==> src/rtl/face_x_tracker.sv <==
// ----------------------------------------------------------------------------
// face_x_tracker
//
// Tracks the horizontal face position for the picture selector. The x
// coordinates of every classified hit pixel are summed over a frame. At
// frame_end the sum and count are latched, and a restoring divider computes
// the centroid, one quotient bit per cycle, MSB first. One updated x is
// published per frame.
//
// Timing: frame_end sampled in cycle N -> CHECK in N+1 -> DIV in N+2..N+11 ->
// DONE in N+12. x and x_valid are both visible in N+12. The next frame_end
// is accepted from N+13.
//
// Optional build macro: FACE_X_SMOOTH_EN
//   When this macro is defined, the new x is (3*x + q) >> 2. The first valid
//   frame after reset, or after a no_target frame, loads q directly.
//
// Ports:
//   clk         in   system clock
//   rst         in   synchronous active-high reset
//   frame_start in   one-cycle pulse on the first pixel of a frame
//   frame_end   in   one-cycle pulse on the last pixel of a frame
//   pix_valid   in   pixel qualifier
//   pix_hit     in   classifier decision (1 = face/skin)
//   pix_x       in   pixel column, 0..639
//   x           out  tracked face x-position
//   x_valid     out  one-cycle strobe when x updates
//   no_target   out  last completed frame had fewer than MIN_HITS hits
//   busy        out  divider running (CHECK/DIV/DONE)
//   overrun     out  one-cycle pulse when a frame_end is dropped
// ----------------------------------------------------------------------------
module face_x_tracker #(
    parameter int                XW       = 10,
    parameter int                CNT_W    = 19,
    parameter int                SUM_W    = 29,
    parameter logic [CNT_W-1:0]  MIN_HITS = 19'd256,
    parameter logic [XW-1:0]     X_INIT   = 10'd320
) (
    input  logic          clk,
    input  logic          rst,
    input  logic          frame_start,
    input  logic          frame_end,
    input  logic          pix_valid,
    input  logic          pix_hit,
    input  logic [XW-1:0] pix_x,
    output logic [XW-1:0] x,
    output logic          x_valid,
    output logic          no_target,
    output logic          busy,
    output logic          overrun
);

    localparam int             IW       = $clog2(XW);
    localparam logic [IW-1:0]  LAST_BIT = IW'(XW - 1);
    localparam logic [XW-1:0]  X_MAX    = 10'd639;

    typedef enum logic [1:0] {
        ST_IDLE  = 2'd0,
        ST_CHECK = 2'd1,
        ST_DIV   = 2'd2,
        ST_DONE  = 2'd3
    } state_t;

    state_t              state_r, state_next_s;
    logic [SUM_W-1:0]    acc_sum_r, acc_sum_next_s, base_sum_s;
    logic [CNT_W-1:0]    acc_cnt_r, acc_cnt_next_s, base_cnt_s;
    logic [SUM_W:0]      sum_ext_s;
    logic [CNT_W:0]      cnt_ext_s;
    logic [SUM_W-1:0]    snap_sum_r;
    logic [CNT_W-1:0]    snap_cnt_r;
    logic [SUM_W:0]      rem_r, shifted_s, div_rem_s;
    logic [XW-1:0]       q_r, q_step_s, q_clamp_s, x_new_s;
    logic [IW-1:0]       bit_idx_r;
    logic                div_ge_s, div_last_s;
    logic                fe_accept_s, fe_drop_s;
    logic [XW-1:0]       x_r;
    logic                x_valid_r, no_target_r, busy_r, overrun_r;
`ifdef FACE_X_SMOOTH_EN
    logic                load_direct_r;
    logic [XW+1:0]       smooth_sum_s;
`endif

    assign fe_accept_s = frame_end && (state_r == ST_IDLE);
    assign fe_drop_s   = frame_end && (state_r != ST_IDLE);
    assign div_last_s  = (state_r == ST_DIV) && (bit_idx_r == {IW{1'b0}});

    // Next accumulator values. frame_start clears first, so a hit on that cycle belongs to the new frame.
    always_comb begin
        base_sum_s = frame_start ? {SUM_W{1'b0}} : acc_sum_r;
        base_cnt_s = frame_start ? {CNT_W{1'b0}} : acc_cnt_r;
        sum_ext_s  = {1'b0, base_sum_s} + {{(SUM_W + 1 - XW){1'b0}}, pix_x};
        cnt_ext_s  = {1'b0, base_cnt_s} + {{CNT_W{1'b0}}, 1'b1};
        if (pix_valid && pix_hit) begin
            // A carry out means the sum overflowed, so saturate instead of wrapping.
            acc_sum_next_s = sum_ext_s[SUM_W] ? {SUM_W{1'b1}} : sum_ext_s[SUM_W-1:0];
            acc_cnt_next_s = cnt_ext_s[CNT_W] ? {CNT_W{1'b1}} : cnt_ext_s[CNT_W-1:0];
        end else begin
            acc_sum_next_s = base_sum_s;
            acc_cnt_next_s = base_cnt_s;
        end
    end

    // Accumulator registers. They clear when a frame_end is accepted and handed to the divider.
    always_ff @(posedge clk) begin
        if (rst) begin
            acc_sum_r <= {SUM_W{1'b0}};
            acc_cnt_r <= {CNT_W{1'b0}};
        end else if (fe_accept_s) begin
            acc_sum_r <= {SUM_W{1'b0}};
            acc_cnt_r <= {CNT_W{1'b0}};
        end else begin
            acc_sum_r <= acc_sum_next_s;
            acc_cnt_r <= acc_cnt_next_s;
        end
    end

    // One restoring-division step. The compare is one bit wider than the sum, so the shifted divisor cannot overflow.
    always_comb begin
        shifted_s = {{(SUM_W + 1 - CNT_W){1'b0}}, snap_cnt_r} << bit_idx_r;
        div_ge_s  = (rem_r >= shifted_s);
        div_rem_s = div_ge_s ? (rem_r - shifted_s) : rem_r;
        q_step_s  = q_r;
        q_step_s[bit_idx_r] = div_ge_s;
        q_clamp_s = (q_step_s > X_MAX) ? X_MAX : q_step_s;
`ifdef FACE_X_SMOOTH_EN
        smooth_sum_s = ({2'b00, x_r} << 1) + {2'b00, x_r} + {2'b00, q_clamp_s};
        x_new_s      = load_direct_r ? q_clamp_s : smooth_sum_s[XW+1:2];
`else
        x_new_s      = q_clamp_s;
`endif
    end

    // Next-state logic for the divider FSM.
    always_comb begin
        state_next_s = state_r;
        case (state_r)
            ST_IDLE:  state_next_s = fe_accept_s ? ST_CHECK : ST_IDLE;
            ST_CHECK: state_next_s = (snap_cnt_r < MIN_HITS) ? ST_IDLE : ST_DIV;
            ST_DIV:   state_next_s = (bit_idx_r == {IW{1'b0}}) ? ST_DONE : ST_DIV;
            ST_DONE:  state_next_s = ST_IDLE;
            default:  state_next_s = ST_IDLE;
        endcase
    end

    // FSM state register.
    always_ff @(posedge clk) begin
        if (rst) begin
            state_r <= ST_IDLE;
        end else begin
            state_r <= state_next_s;
        end
    end

    // Snapshot and divider datapath registers.
    always_ff @(posedge clk) begin
        if (rst) begin
            snap_sum_r <= {SUM_W{1'b0}};
            snap_cnt_r <= {CNT_W{1'b0}};
            rem_r      <= {(SUM_W + 1){1'b0}};
            q_r        <= {XW{1'b0}};
            bit_idx_r  <= {IW{1'b0}};
        end else begin
            if (fe_accept_s) begin
                snap_sum_r <= acc_sum_next_s;
                snap_cnt_r <= acc_cnt_next_s;
            end
            case (state_r)
                ST_CHECK: begin
                    rem_r     <= {1'b0, snap_sum_r};
                    q_r       <= {XW{1'b0}};
                    bit_idx_r <= LAST_BIT;
                end
                ST_DIV: begin
                    rem_r     <= div_rem_s;
                    q_r       <= q_step_s;
                    bit_idx_r <= (bit_idx_r == {IW{1'b0}}) ? bit_idx_r : (bit_idx_r - {{(IW-1){1'b0}}, 1'b1});
                end
                default: begin
                    rem_r     <= rem_r;
                    q_r       <= q_r;
                    bit_idx_r <= bit_idx_r;
                end
            endcase
        end
    end

    // Output registers. x and x_valid load on the last DIV step, so both are visible during DONE.
    always_ff @(posedge clk) begin
        if (rst) begin
            x_r         <= X_INIT;
            x_valid_r   <= 1'b0;
            no_target_r <= 1'b0;
            busy_r      <= 1'b0;
            overrun_r   <= 1'b0;
`ifdef FACE_X_SMOOTH_EN
            load_direct_r <= 1'b1;
`endif
        end else begin
            x_valid_r <= div_last_s;
            busy_r    <= (state_next_s != ST_IDLE);
            overrun_r <= fe_drop_s;
            if (fe_accept_s) begin
                no_target_r <= (acc_cnt_next_s < MIN_HITS);
            end
            if (div_last_s) begin
                x_r <= x_new_s;
            end
`ifdef FACE_X_SMOOTH_EN
            if (fe_accept_s && (acc_cnt_next_s < MIN_HITS)) begin
                load_direct_r <= 1'b1;
            end else if (div_last_s) begin
                load_direct_r <= 1'b0;
            end
`endif
        end
    end

    assign x         = x_r;
    assign x_valid   = x_valid_r;
    assign no_target = no_target_r;
    assign busy      = busy_r;
    assign overrun   = overrun_r;

endmodule

==> config.mk <==
export PLATFORM = ihp-sg13g2
export DESIGN_NAME = face_x_tracker
export DESIGN_NICKNAME = d
export VERILOG_FILES = /design/src/rtl/face_x_tracker.sv
export SDC_FILE = /design/constraint.sdc
export NUM_CORES = 1
export LEC_CHECK = 0
export ABC_AREA = 1
export ABC_CLOCK_PERIOD_IN_PS = 4400
export BUFFER_PORTS_ARGS = -buffer_cell sg13g2_buf_2
export CORE_ASPECT_RATIO = 2
export CORE_MARGIN = 22
export CORE_UTILIZATION = 40
export DETAILED_ROUTE_END_ITERATION = 8
export HOLD_SLACK_MARGIN = 0.1
export PLACE_DENSITY = 0.68
export SETUP_SLACK_MARGIN = 0.3
export SKIP_CTS_REPAIR_TIMING = 1
export SLEW_MARGIN = 20
export SYNTH_ARGS = -nofsm -noshare
export SYNTH_HDL_FRONTEND = slang
export SYNTH_SLANG_ARGS = --single-unit
==> constraint.sdc <==
create_clock -name clk -period 4.4 [get_ports clk]
set_input_delay 0.66 -clock clk [delete_from_list [all_inputs] [get_ports clk]]
set_output_delay 0.66 -clock clk [all_outputs]
set_load 0.01 [all_outputs]
* Yosys cells after proc, flatten, opt, wreduce, memory -nomap -nowiden
Cells that the tools add are included.
** Storage, ports and cells
- Word-level logic and storage cells :: 61
- Bits of input ports :: 16
- Register bits :: 156
- Output and inout port bits :: 14
** Operators by class
- Muxes and demuxes :: 19
- Reduce and logical (&&, ||, !) cells :: 13
- Equality and inequality tests :: 5
- Order comparisons :: 6
- Shifts and indexed selects :: 1
- Add/subtract/negate cells :: 4
** Operator list (count)
- 2-to-1 mux 29 bit :: 3
- case mux 30 bit (2 select lines) :: 1
- 2-to-1 mux 19 bit :: 3
- < comparator 19 x 9 -> 1 bit (second input constant) :: 2
- adder 29 x 10 -> 30 bit :: 1
- greater-or-equal comparator 30 bit :: 1
- 2-to-1 mux 30 bit :: 1
- left shift 19 x 4 -> 30 bit :: 1
- subtractor 30 bit :: 1
- adder 19 x 1 -> 20 bit (second input constant) :: 1
- case mux 10 bit (2 select lines) :: 1
- bitwise mux 10 bit :: 1
- > comparator 10 bit (second input constant) :: 1
- 2-to-1 mux 10 bit :: 1
- case mux 2 bit (4 select lines) :: 1
- case mux 4 bit (2 select lines) :: 1
- nonzero test 2 bit :: 3
- logical AND 1 bit :: 5
- < comparator 4 x 5 -> 1 bit (second input constant) :: 1
- demux 1 bit (select 4 bit) :: 1
- == test 2 bit (second input constant) :: 2
- greater-or-equal comparator 4 x 1 -> 1 bit (second input constant) :: 1
- logical NOT 4 bit :: 1
- 2-to-1 mux 4 bit :: 1
- other kinds (8) :: 12

* Logic depth before layout (Yosys ltp)
Gate-level depths: netlist of the first run.
- Word-level depth :: 7
- Gate-level depth with buffers :: 48
- Gate-level depth less buffers :: 46

* Least setup slack after synthesis of the first run
Ideal clock, no wire load.
- Kind :: input to register
- Start :: input port frame_start
- End :: register snap_sum_r[25]
- Slack :: 1011 ps
- Path buffers :: 1
- Data arrival time :: 3261 ps
- Data required time :: 4272 ps
- Library setup time :: 128 ps
- Stages :: 34
- Cells stage by stage :: buf_8 inv_8 nand2_1 xnor2_1 nand2_1 o21ai_1 a21oi_2 a21oi_2 a21oi_1 o21ai_1 nand2b_1 nand3_1 nand2_1 o21ai_1 nand3_1 nor2_2 inv_1 nor2_1 inv_1 nor2_2 inv_2 nor2_1 inv_1 nor2_1 inv_1 nor2_1 nand2_1 nor4_1 nand3_1 nor2_2 inv_1 nor3_2 a22oi_1 o21ai_1
** On the way
- Cells in the longest elaborated chain, start to end :: 4
** Ends and longest elaborated chain
- from (decl) :: RTL line 41 : input logic frame_start,
- 2-to-1 mux 29 bit (*) :: RTL line 89 : base_sum_s = frame_start ? {SUM_W{1'b0}} : acc_sum_r;
- adder 29 x 10 -> 30 bit :: RTL line 91 : sum_ext_s = {1'b0, base_sum_s} + {{(SUM_W + 1 - XW){1'b0}}, pix_x};
- 2-to-1 mux 29 bit :: RTL line 95 : acc_sum_next_s = sum_ext_s[SUM_W] ? {SUM_W{1'b1}} : sum_ext_s[SUM_W-1:0];
- 2-to-1 mux 29 bit (*) :: RTL line 93 : if (pix_valid && pix_hit) begin
- to (signal assigned) :: RTL line 157 : snap_sum_r <= {SUM_W{1'b0}};
- to (signal assigned) :: RTL line 164 : snap_sum_r <= acc_sum_next_s;
- to (decl) :: RTL line 69 : logic [SUM_W-1:0] snap_sum_r;
Mark *: on every way between the ends. The rest lies on a longest branch, timed or not.
A chain may end at the register's enable or synchronous reset.

* Worst setup path in the final report of the first run
- Start :: register bit_idx_r[0]
- End :: register x_r[6] (netlist: x[6])
** On the way
- Cells in the longest elaborated chain, start to end :: 7
- Elaborated cells between the ends (all ways) :: 12
- Those cells by class :: order compare: 4; shift: 1; mux: 4; reduce/logical: 3
** Ends and longest elaborated chain
- from (decl) :: RTL line 73 : logic [IW-1:0] bit_idx_r;
- from (signal assigned) :: RTL line 161 : bit_idx_r <= {IW{1'b0}};
- from (signal assigned) :: RTL line 176 : bit_idx_r <= (bit_idx_r == {IW{1'b0}}) ? bit_idx_r : (bit_idx_r - {{(IW-1){1'b0}}, 1'b1});
- from (signal assigned) :: RTL line 181 : bit_idx_r <= bit_idx_r;
- branches (longest 7 deep; another with greater-or-equal comparator 30 bit)
- to (signal assigned) :: RTL line 206 : x_r <= x_new_s;
- to (decl) :: RTL line 76 : logic [XW-1:0] x_r;
Several ways; the timed one is not identified.

==> results.yml, run 1 <==
floorplanning:
  tapCellCount: 0
  die_w_um: 194
  ioPinCount: 30
  core_region_area_mm2: 0.0440
  dieArea_mm2: 0.0664
  rows: 78
  die_y_um: 343
  start_util_pct: 40.7
sta:
  finalCritPeriodShare_pct: 84.9
  fmax_mhz: 268
  tightest_slew_ns: 0.350
  tns_ns: 0
  rsz0062_at_grt: "yes"
  period_needed_ns: 3.74
  drv_fanout: 1
  finalSetupViolCount: 0
  slew_violations: 0
  fin_skew_ns: 0.0157
  finalHoldViolCount: 0
  slew-limit-headroom_pct: 86.0
critical_path:
  arrival_ns: 3.92
  worstSetupEndpointType: "flip-flop"
  max_stage_delay_ns: 0.23
  slowest_stage: "dfrbpq_1"
  critical_path_class: "reg -> reg"
  crit_top_cell: "nand2_2"
  cp.required_ns: 4.58
  cp_max_fo: 8
  rrSetupSlack_ns: 0.66
  endpoint: "x[6]"
  worstSetupStartpointType: "flip-flop"
  cp-startpoint: "bit_idx_r[0]"
  reg2reg_from: "bit_idx_r[0]"
  ff2ff_path_depth: 43
  r2r-end: "x[6]"
cts:
  cts_tree: "built"
  h-tree-depth: 5
  clock_tree.buffer_depth: 3
  root_buffer: "buf_16"
  worstSkewPairLatency_ns: 0.30
  numCtsBuffers: 49
  cts_num_sinks: 155
  path_clk_slew_ns: 0.02
hold_path:
  hp-start: "snap_sum_r[4]"
  hold-path-cell-count: 2
  worstHoldPathType: "reg -> reg"
global_route:
  grt_util_all_layers_pct: 7.29
  overflow: 0
  antenna_found_initial: 0
  grt_max_degree: 17
  grt_pass1_vias: 8810
  grt_pass1_wl_um: 55500
routing:
  routed_wl_um: 35400
  num_vias: 9482
  viasPerCell: 5.83
  first_pass_iters: 4
  drc: 0
  ant_nets: 0
  initialDrtViolationCount: 675
  wl_per_cell_um: 21.8
finish:
  seqCellArea_mm2: 0.00759
  drive_gt1_share_pct: 8.43
  multi_input_area_mm2: 0.00879
  final_area_mm2: 0.0216
  final_net_count: 1639
  fillers: 2632
  syn_to_final_growth_pct: 20.4
  diodes: 0
  fin_util_pct: 49.0
logic_synthesis:
  avgSynthCellArea_um2: 13.1
  ys_seq_area_share_pct: 42.4
  synthesis.area_mm2: 0.0179
  syn_inst: 1364
  ys.flop_type: "dfrbpq_1"
  synth_warnings: 1
  synth_seq_cells: 155
  yosysUniqueCellTypes: 36
placed_design:
  placed_area_mm2: 0.0192
  numPortBuffers: 29
  gp_congestion: 0.492
  dp_hpwl_um: 28100
run_status:
  status: "finished with violations"
  violations: "fanout limit"
flow_run:
  cap_violations: 0
power_and_ir_drop:
  p_per_area_mw_per_mm2: 205
  irDropWorstVdd_v: 0.00485
  leakagePower_nw: 1520
## critical path: cells and delay by family (launching register included)
family,cells,cell delay [ns]
buffers and inverters,6,0.76
AOI/OAI and AO/OA,5,0.49
DFF,1,0.23
and+or+nand+nor,32,2.11
## stage by stage
stage / worst slack (ns) / power, mW / cells / hold WS [ns]
CTS: 0.457 / 4.44 / 1623 / 0.292
finish: 0.662 / 4.42 / 1626 / 0.289
global placement: 0.572 / 2.23 / 1569 / 0.276
global route: 0.266 / 4.55 / 1626 / 0.305
detailed placement: 0.508 / 2.24 / 1569 / 0.280
floorplan: 1.01 / 2.18 / 1518 / 0.266
## synthesized netlist by cell type, drive strengths merged, types with 24 or more instances
| cell type | number | area share, % |
|---|---|---|
| nor2b | 33 | 1.7 |
| a21oi | 160 | 8.2 |
| dfrbpq | 155 | 42 |
| nand3 | 31 | 1.6 |
| o21ai | 173 | 8.8 |
| nand2 | 280 | 12 |
| buf | 66 | 3.8 |
| inv | 147 | 4.6 |
| xnor2 | 26 | 2.1 |
| nand2b | 35 | 1.8 |
| a21o | 24 | 1.7 |
| nor2 | 148 | 6.1 |
## power breakdown
group | switching [mW] | internal, mW
sequential | 0.0110 | 1.94
combinational | 0.187 | 0.0912
clock | 0.576 | 1.61
## cell families after synthesis
family,Yosys count,share of synthesized area (%)
and+or+nand+nor,585,26.4
AOI/OAI and AO/OA,372,19.6
buffers and inverters,213,8.42
DFF,155,42.4
xor gates and xnor gates,36,2.92
muxes,2,0.203
other,1,0.0405
## layer usage
layer | vias to the layer above | global-route usage, % | wire [um]
Metal5 | - | 0 | 1
Metal4 | 2 | 0.287 | 3170
Metal3 | 371 | 8.95 | 12000
Metal2 | 4180 | 21.2 | 20200
Metal1 | 4929 | - | -
## cell type report
type	instances	area share, %
Clock buffer	49	10.3
Sequential cell	155	35.2
Timing Repair Buffer	120	4.50
Clock inverter	5	0.126
Tie cell	155	5.22
Multi-Input combinational cell	995	40.8
Inverter	147	3.84
## state kept, by name (all words and copies together), names as in the netlist
register,flops
acc_cnt_r,19
acc_sum_r,29
bit_idx_r,4
busy,1
no_target,1
overrun,1
q_r,9
rem_r,30
snap_cnt_r,19
snap_sum_r,29
state_r,2
x,10
x_valid,1
## how the worst min path moves through the flow
stage | end | slack [ns]
global placement | snap_sum_r[3] | 0.28
CTS | snap_sum_r[3] | 0.29
global route | snap_sum_r[4] | 0.31
finish | snap_sum_r[4] | 0.29
floorplan | snap_sum_r[1] | 0.27
detailed placement | snap_sum_r[3] | 0.28
## cells in the final DEF, fill, tap and decap left out, drive strengths merged
cell type,synthesis,layout
a21o,24,24
nor3,14,14
nand4,9,9
nand2,280,280
xnor2,26,26
or2,13,13
and3,1,1
nor2,148,148
dfrbpq,155,155
a221oi,1,1
nor2b,33,33
tiehi,1,155
a22oi,14,14
mux2,2,2
nor4,10,10
nand2b,35,35
buf,66,169
and2,9,9
xor2,10,10
o21ai,173,173
nand3,31,31
nand3b,2,2
a21oi,160,160
inv,147,152
Note: power is estimated with default switching activity, not from simulation.
==> run 2: changes to the inputs <==
--- a/config.mk
+++ b/config.mk
@@ -6,14 +6,14 @@
 export NUM_CORES = 1
 export LEC_CHECK = 0
 export ABC_AREA = 1
-export ABC_CLOCK_PERIOD_IN_PS = 4400
+export ABC_CLOCK_PERIOD_IN_PS = 3100
 export BUFFER_PORTS_ARGS = -buffer_cell sg13g2_buf_2
 export CORE_ASPECT_RATIO = 2
 export CORE_MARGIN = 22
 export CORE_UTILIZATION = 40
 export DETAILED_ROUTE_END_ITERATION = 8
 export HOLD_SLACK_MARGIN = 0.1
-export PLACE_DENSITY = 0.68
+export PLACE_DENSITY = 0.7
 export SETUP_SLACK_MARGIN = 0.3
 export SKIP_CTS_REPAIR_TIMING = 1
 export SLEW_MARGIN = 20
==> constraint.sdc (replaced) <==
create_clock -name clk -period 3.1 [get_ports clk]
set_input_delay 0.465 -clock clk [delete_from_list [all_inputs] [get_ports clk]]
set_output_delay 0.465 -clock clk [all_outputs]
set_load 0.01 [all_outputs]
==> results.yml, run 2 (same netlist as run 1, synthesis figures left out) <==
cts:
  cts_tree: "built"
  numCtsBuffers: 49
  cts_num_sinks: 155
  h-tree-depth: 5
  worstSkewPairLatency_ns: 0.30
  root_buffer: "buf_16"
  clock_tree.buffer_depth: 3
  path_clk_slew_ns: 0.02
floorplanning:
  dieArea_mm2: 0.0664
  tapCellCount: 0
  die_y_um: 343
  die_w_um: 194
  start_util_pct: 40.7
  rows: 78
  ioPinCount: 30
  core_region_area_mm2: 0.0440
placed_design:
  dp_hpwl_um: 29800
  numPortBuffers: 29
  placed_area_mm2: 0.0208
  gp_congestion: 0.496
finish:
  top_regs: "rem_r: 30 flops, acc_sum_r: 29 flops, snap_sum_r: 29 flops"
  layout_common_cells: "buf_1, nand2_1, o21ai_1"
  syn_to_final_growth_pct: 33.5
  largest_reg_flops: 30
  final_area_mm2: 0.0239
  regMostFlops: "rem_r"
  final_common_cell: "buf_1"
  diodes: 0
  drive_gt1_share_pct: 11.2
  final_net_count: 1883
critical_path:
  crit_top_cell: "buf_1"
  critical_path_class: "reg -> reg"
  slowest_stage: "dfrbpq_2"
  cp_max_fo: 7
  ff2ff_path_depth: 41
  rrSetupSlack_ns: -0.47
  arrival_ns: 3.72
  cp_top_family: "buffers and inverters"
  cp.required_ns: 3.26
  cp.depth: 41
  r2r-end: "rem_r[8]"
  max_stage_delay_ns: 0.20
  cp-startpoint: "bit_idx_r[0]"
  worstSetupStartpointType: "flip-flop"
  endpoint: "rem_r[8]"
  worstSetupEndpointType: "flip-flop"
  crit_buf_inv: 26
  reg2reg_from: "bit_idx_r[0]"
sta:
  finalHoldViolCount: 0
  fin_skew_ns: 0.0131
  finalCritPeriodShare_pct: 115
  tightest_slew_ns: 0.366
  fmax_mhz: 280
  period_needed_ns: 3.57
  slew_violations: 0
  fin_ws_ns: -0.469
  drv_fanout: 1
  slew-limit-headroom_pct: 85.4
  finalSetupViolCount: 49
  rsz0062_at_grt: "yes"
  timing.hold.ws_ns: 0.289
global_route:
  grt_max_degree: 17
  grt_pass1_wl_um: 59300
  antenna_found_initial: 0
  grt_util_all_layers_pct: 7.71
  grt_pass1_vias: 9297
  overflow: 0
hold_path:
  hp-start: "snap_sum_r[16]"
  worstHoldPathType: "reg -> reg"
routing:
  first_pass_iters: 5
  viasPerCell: 5.61
  routed_wl_um: 39800
  drc: 0
  wl_per_cell_um: 21.3
  num_vias: 10500
  initialDrtViolationCount: 804
  ant_nets: 0
power_and_ir_drop:
  irDropWorstVdd_v: 0.0102
  p_per_area_mw_per_mm2: 271
  leakagePower_nw: 1400
run_status:
  violations: "fanout limit, setup timing"
  status: "finished with violations"
flow_run:
  cap_violations: 0
-- run 2: changes by cell type in the layout (fill, tap and decap cells not counted), sizes merged --
cell | previous run | this run
buf | 169 | 413
-- run 2: worst min path at each step --
| stage | end | cells past startpoint |
|---|---|---|
| after floorplan | snap_sum_r[1] | 2 |
| after global placement | snap_sum_r[3] | 2 |
| after detailed placement | no_target | 2 |
| after CTS | overrun | 3 |
| after global routing | overrun | 3 |
| final | snap_sum_r[16] | 2 |
-- run 2: where the power goes --
part           internal, mW  switching, mW
Sequential             2.76         0.0164
Clock                  2.29          0.827
Combinational         0.244          0.341
-- run 2: final cells by class --
cell class | instances | area (um2)
clock buffer | 49 | 2220
inverter | 147 | 858
fill | 2508 | 20100
sequential | 155 | 7600
clock inverter | 5 | 27.2
multi-input combinational | 995 | 8980
tie | 155 | 1120
timing repair buffer | 364 | 3090
-- run 2: stage by stage --
stage	utilization (%)	setup slack [ns]	TNS, ns	total power [mW]	std cells
3_5_place_dp	47.2	-0.207	-7.16	3.25	1731
6_report	54.3	-0.469	-8.18	6.48	1870
5_1_grt	54.3	-0.715	-22.86	6.65	1870
4_1_cts	52.3	-0.304	-9.41	6.37	1785
3_3_place_gp	47.2	-0.114	-3.56	3.24	1731
2_1_floorplan	-	0.0406	0	3.10	1518
-- run 2: routing by layer --
| metal | wire length, um | global-route usage, % | vias up |
|---|---|---|---|
| Metal4 | 3880 | 0.753 | 6 |
| Metal3 | 12800 | 8.98 | 483 |
| Metal5 | 28 | 0 | - |
| Metal2 | 23200 | 22.6 | 4601 |
| Metal1 | - | - | 5410 |
-- run 2: worst min-delay path, delay by kind of cell, from the launching register on --
family | cells | cell delay, ns
flops | 1 | 0.17
compound gates | 1 | 0.04
simple gates | 1 | 0.04
==> run 3: changes to the inputs <==
--- a/config.mk
+++ b/config.mk
@@ -11,11 +11,13 @@
 export CORE_ASPECT_RATIO = 2
 export CORE_MARGIN = 22
 export CORE_UTILIZATION = 40
+export CTS_BUF_LIST = sg13g2_buf_16
 export DETAILED_ROUTE_END_ITERATION = 8
 export HOLD_SLACK_MARGIN = 0.1
 export PLACE_DENSITY = 0.7
 export SETUP_SLACK_MARGIN = 0.3
 export SKIP_CTS_REPAIR_TIMING = 1
+export SKIP_LAST_GASP = 1
 export SLEW_MARGIN = 20
 export SYNTH_ARGS = -nofsm -noshare
 export SYNTH_HDL_FRONTEND = slang
==> results.yml, run 3 (same netlist as run 1, synthesis figures left out) <==
run_status:
  status: "finished with violations"
  violations: "fanout limit, setup timing"
placed_design:
  dp_hpwl_um: 29800
  numPortBuffers: 29
  dp.cells: 1731
  gp_congestion: 0.496
sta:
  drv_fanout: 1
  finalSetupViolCount: 49
  fin_skew_ns: 0.0123
  period_needed_ns: 3.54
  tightest_slew_ns: 0.376
  slew-limit-headroom_pct: 85.0
  tns_ns: -8.39
  finalCritPeriodShare_pct: 114
  slew_violations: 0
  rsz0062_at_grt: "yes"
  timing.hold.ws_ns: 0.288
  fin_ws_ns: -0.438
  finalHoldViolCount: 0
  fmax_mhz: 283
cts:
  numCtsBuffers: 49
  path_clk_slew_ns: 0.02
  cts_num_sinks: 155
  clock_tree.buffer_depth: 3
  h-tree-depth: 5
  worstSkewPairLatency_ns: 0.30
  root_buffer: "buf_16"
  cts_tree: "built"
global_route:
  grt_util_all_layers_pct: 7.71
  grt_pass1_vias: 9297
  antenna_found_initial: 0
  overflow: 0
  grt_max_degree: 17
  grt_pass1_wl_um: 59300
finish:
  regMostFlops: "rem_r"
  final_net_count: 1883
  diodes: 0
  stdcell_count: 1870
  final_common_cell: "buf_1"
  largest_reg_flops: 30
  layout_common_cells: "buf_1, nand2_1, o21ai_1"
  top_regs: "rem_r: 30 flops, acc_sum_r: 29 flops, snap_sum_r: 29 flops"
  syn_to_final_growth_pct: 33.4
  fillers: 2511
  multi_input_area_mm2: 0.00897
  drive_gt1_share_pct: 11.1
  seqCellArea_mm2: 0.00760
routing:
  num_vias: 10600
  drc: 0
  wl_metal3_um: 12800
  routed_wl_um: 39900
  wl_per_cell_um: 21.4
  initialDrtViolationCount: 787
  viasPerCell: 5.65
  ant_nets: 0
  wl_metal4_um: 3840
  top_layer: "Metal5"
  first_pass_iters: 5
  drt-metal2-wl_um: 23200
floorplanning:
  dieArea_mm2: 0.0664
  tapCellCount: 0
  core_region_area_mm2: 0.0440
  die_w_um: 194
  die_y_um: 343
  rows: 78
  start_util_pct: 40.7
  ioPinCount: 30
critical_path:
  slowest_stage: "dfrbpq_2"
  worstSetupEndpointType: "flip-flop"
  critical_path_class: "reg -> reg"
  arrival_ns: 3.69
  cp_max_fo: 7
  worstSetupStartpointType: "flip-flop"
  crit_top_cell: "buf_1"
  max_stage_delay_ns: 0.20
  cp.required_ns: 3.26
hold_path:
  worstHoldPathType: "reg -> reg"
power_and_ir_drop:
  irDropWorstVdd_v: 0.0102
  leakagePower_nw: 1400
  total_power_mw: 6.48
  p_per_area_mw_per_mm2: 271
flow_run:
  cap_violations: 0
[run 3: changes by cell type in the layout (fill, tap and decap cells not counted)]
cell     before  now
a21oi_1     144  145
buf_1       305  306
a21oi_2      16   15
nor2_1      132  133
buf_2        39   38
nor2_2       16   15
[run 3: layout make-up]
cell class                 count  share of cell area [%]
tie                          155                    4.71
sequential                   155                    31.8
clock buffer                  49                    9.31
inverter                     147                    3.59
timing repair buffer         364                    12.9
clock inverter                 5                   0.114
multi-input combinational    995                    37.5
[run 3: final timing paths]
check	from	endpoint	slack [ns]	depth (start not counted)
setup / recovery	bit_idx_r[0]	rem_r[8]	-0.44	41
hold / removal	snap_sum_r[14]	snap_sum_r[14]	0.29	2
setup reg to reg	bit_idx_r[0]	rem_r[8]	-0.44	41
hold reg to reg	snap_sum_r[14]	snap_sum_r[14]	0.29	2
[run 3: critical path, delay by kind of cell (launching register included)]
| family | cells | cell delay, ns |
|---|---|---|
| compound gates | 4 | 0.38 |
| simple gates | 11 | 0.93 |
| buf+inv | 26 | 1.88 |
| flops | 1 | 0.20 |
[run 3: routing by layer]
layer | up-vias | GRT usage, %
Metal5 | - | 0
Metal4 | 2 | 0.753
Metal3 | 494 | 8.98
Metal2 | 4662 | 22.6
Metal1 | 5416 | -
[run 3: stage by stage]
stage	instance area [um2]	setup slack (ns)	utilization (%)
2_1_floorplan	19200	0.0406	-
3_3_place_gp	20800	-0.114	47.2
3_5_place_dp	20800	-0.207	47.2
4_1_cts	23000	-0.304	52.3
5_1_grt	23900	-0.715	54.3
6_report	23900	-0.438	54.3
[run 3: where the power goes]
group | switching (mW) | total, mW | internal [mW]
combinational | 0.340 | 0.584 | 0.244
sequential | 0.0164 | 2.77 | 2.76
clock | 0.827 | 3.12 | 2.29
total | 1.18 | 6.48 | 5.29
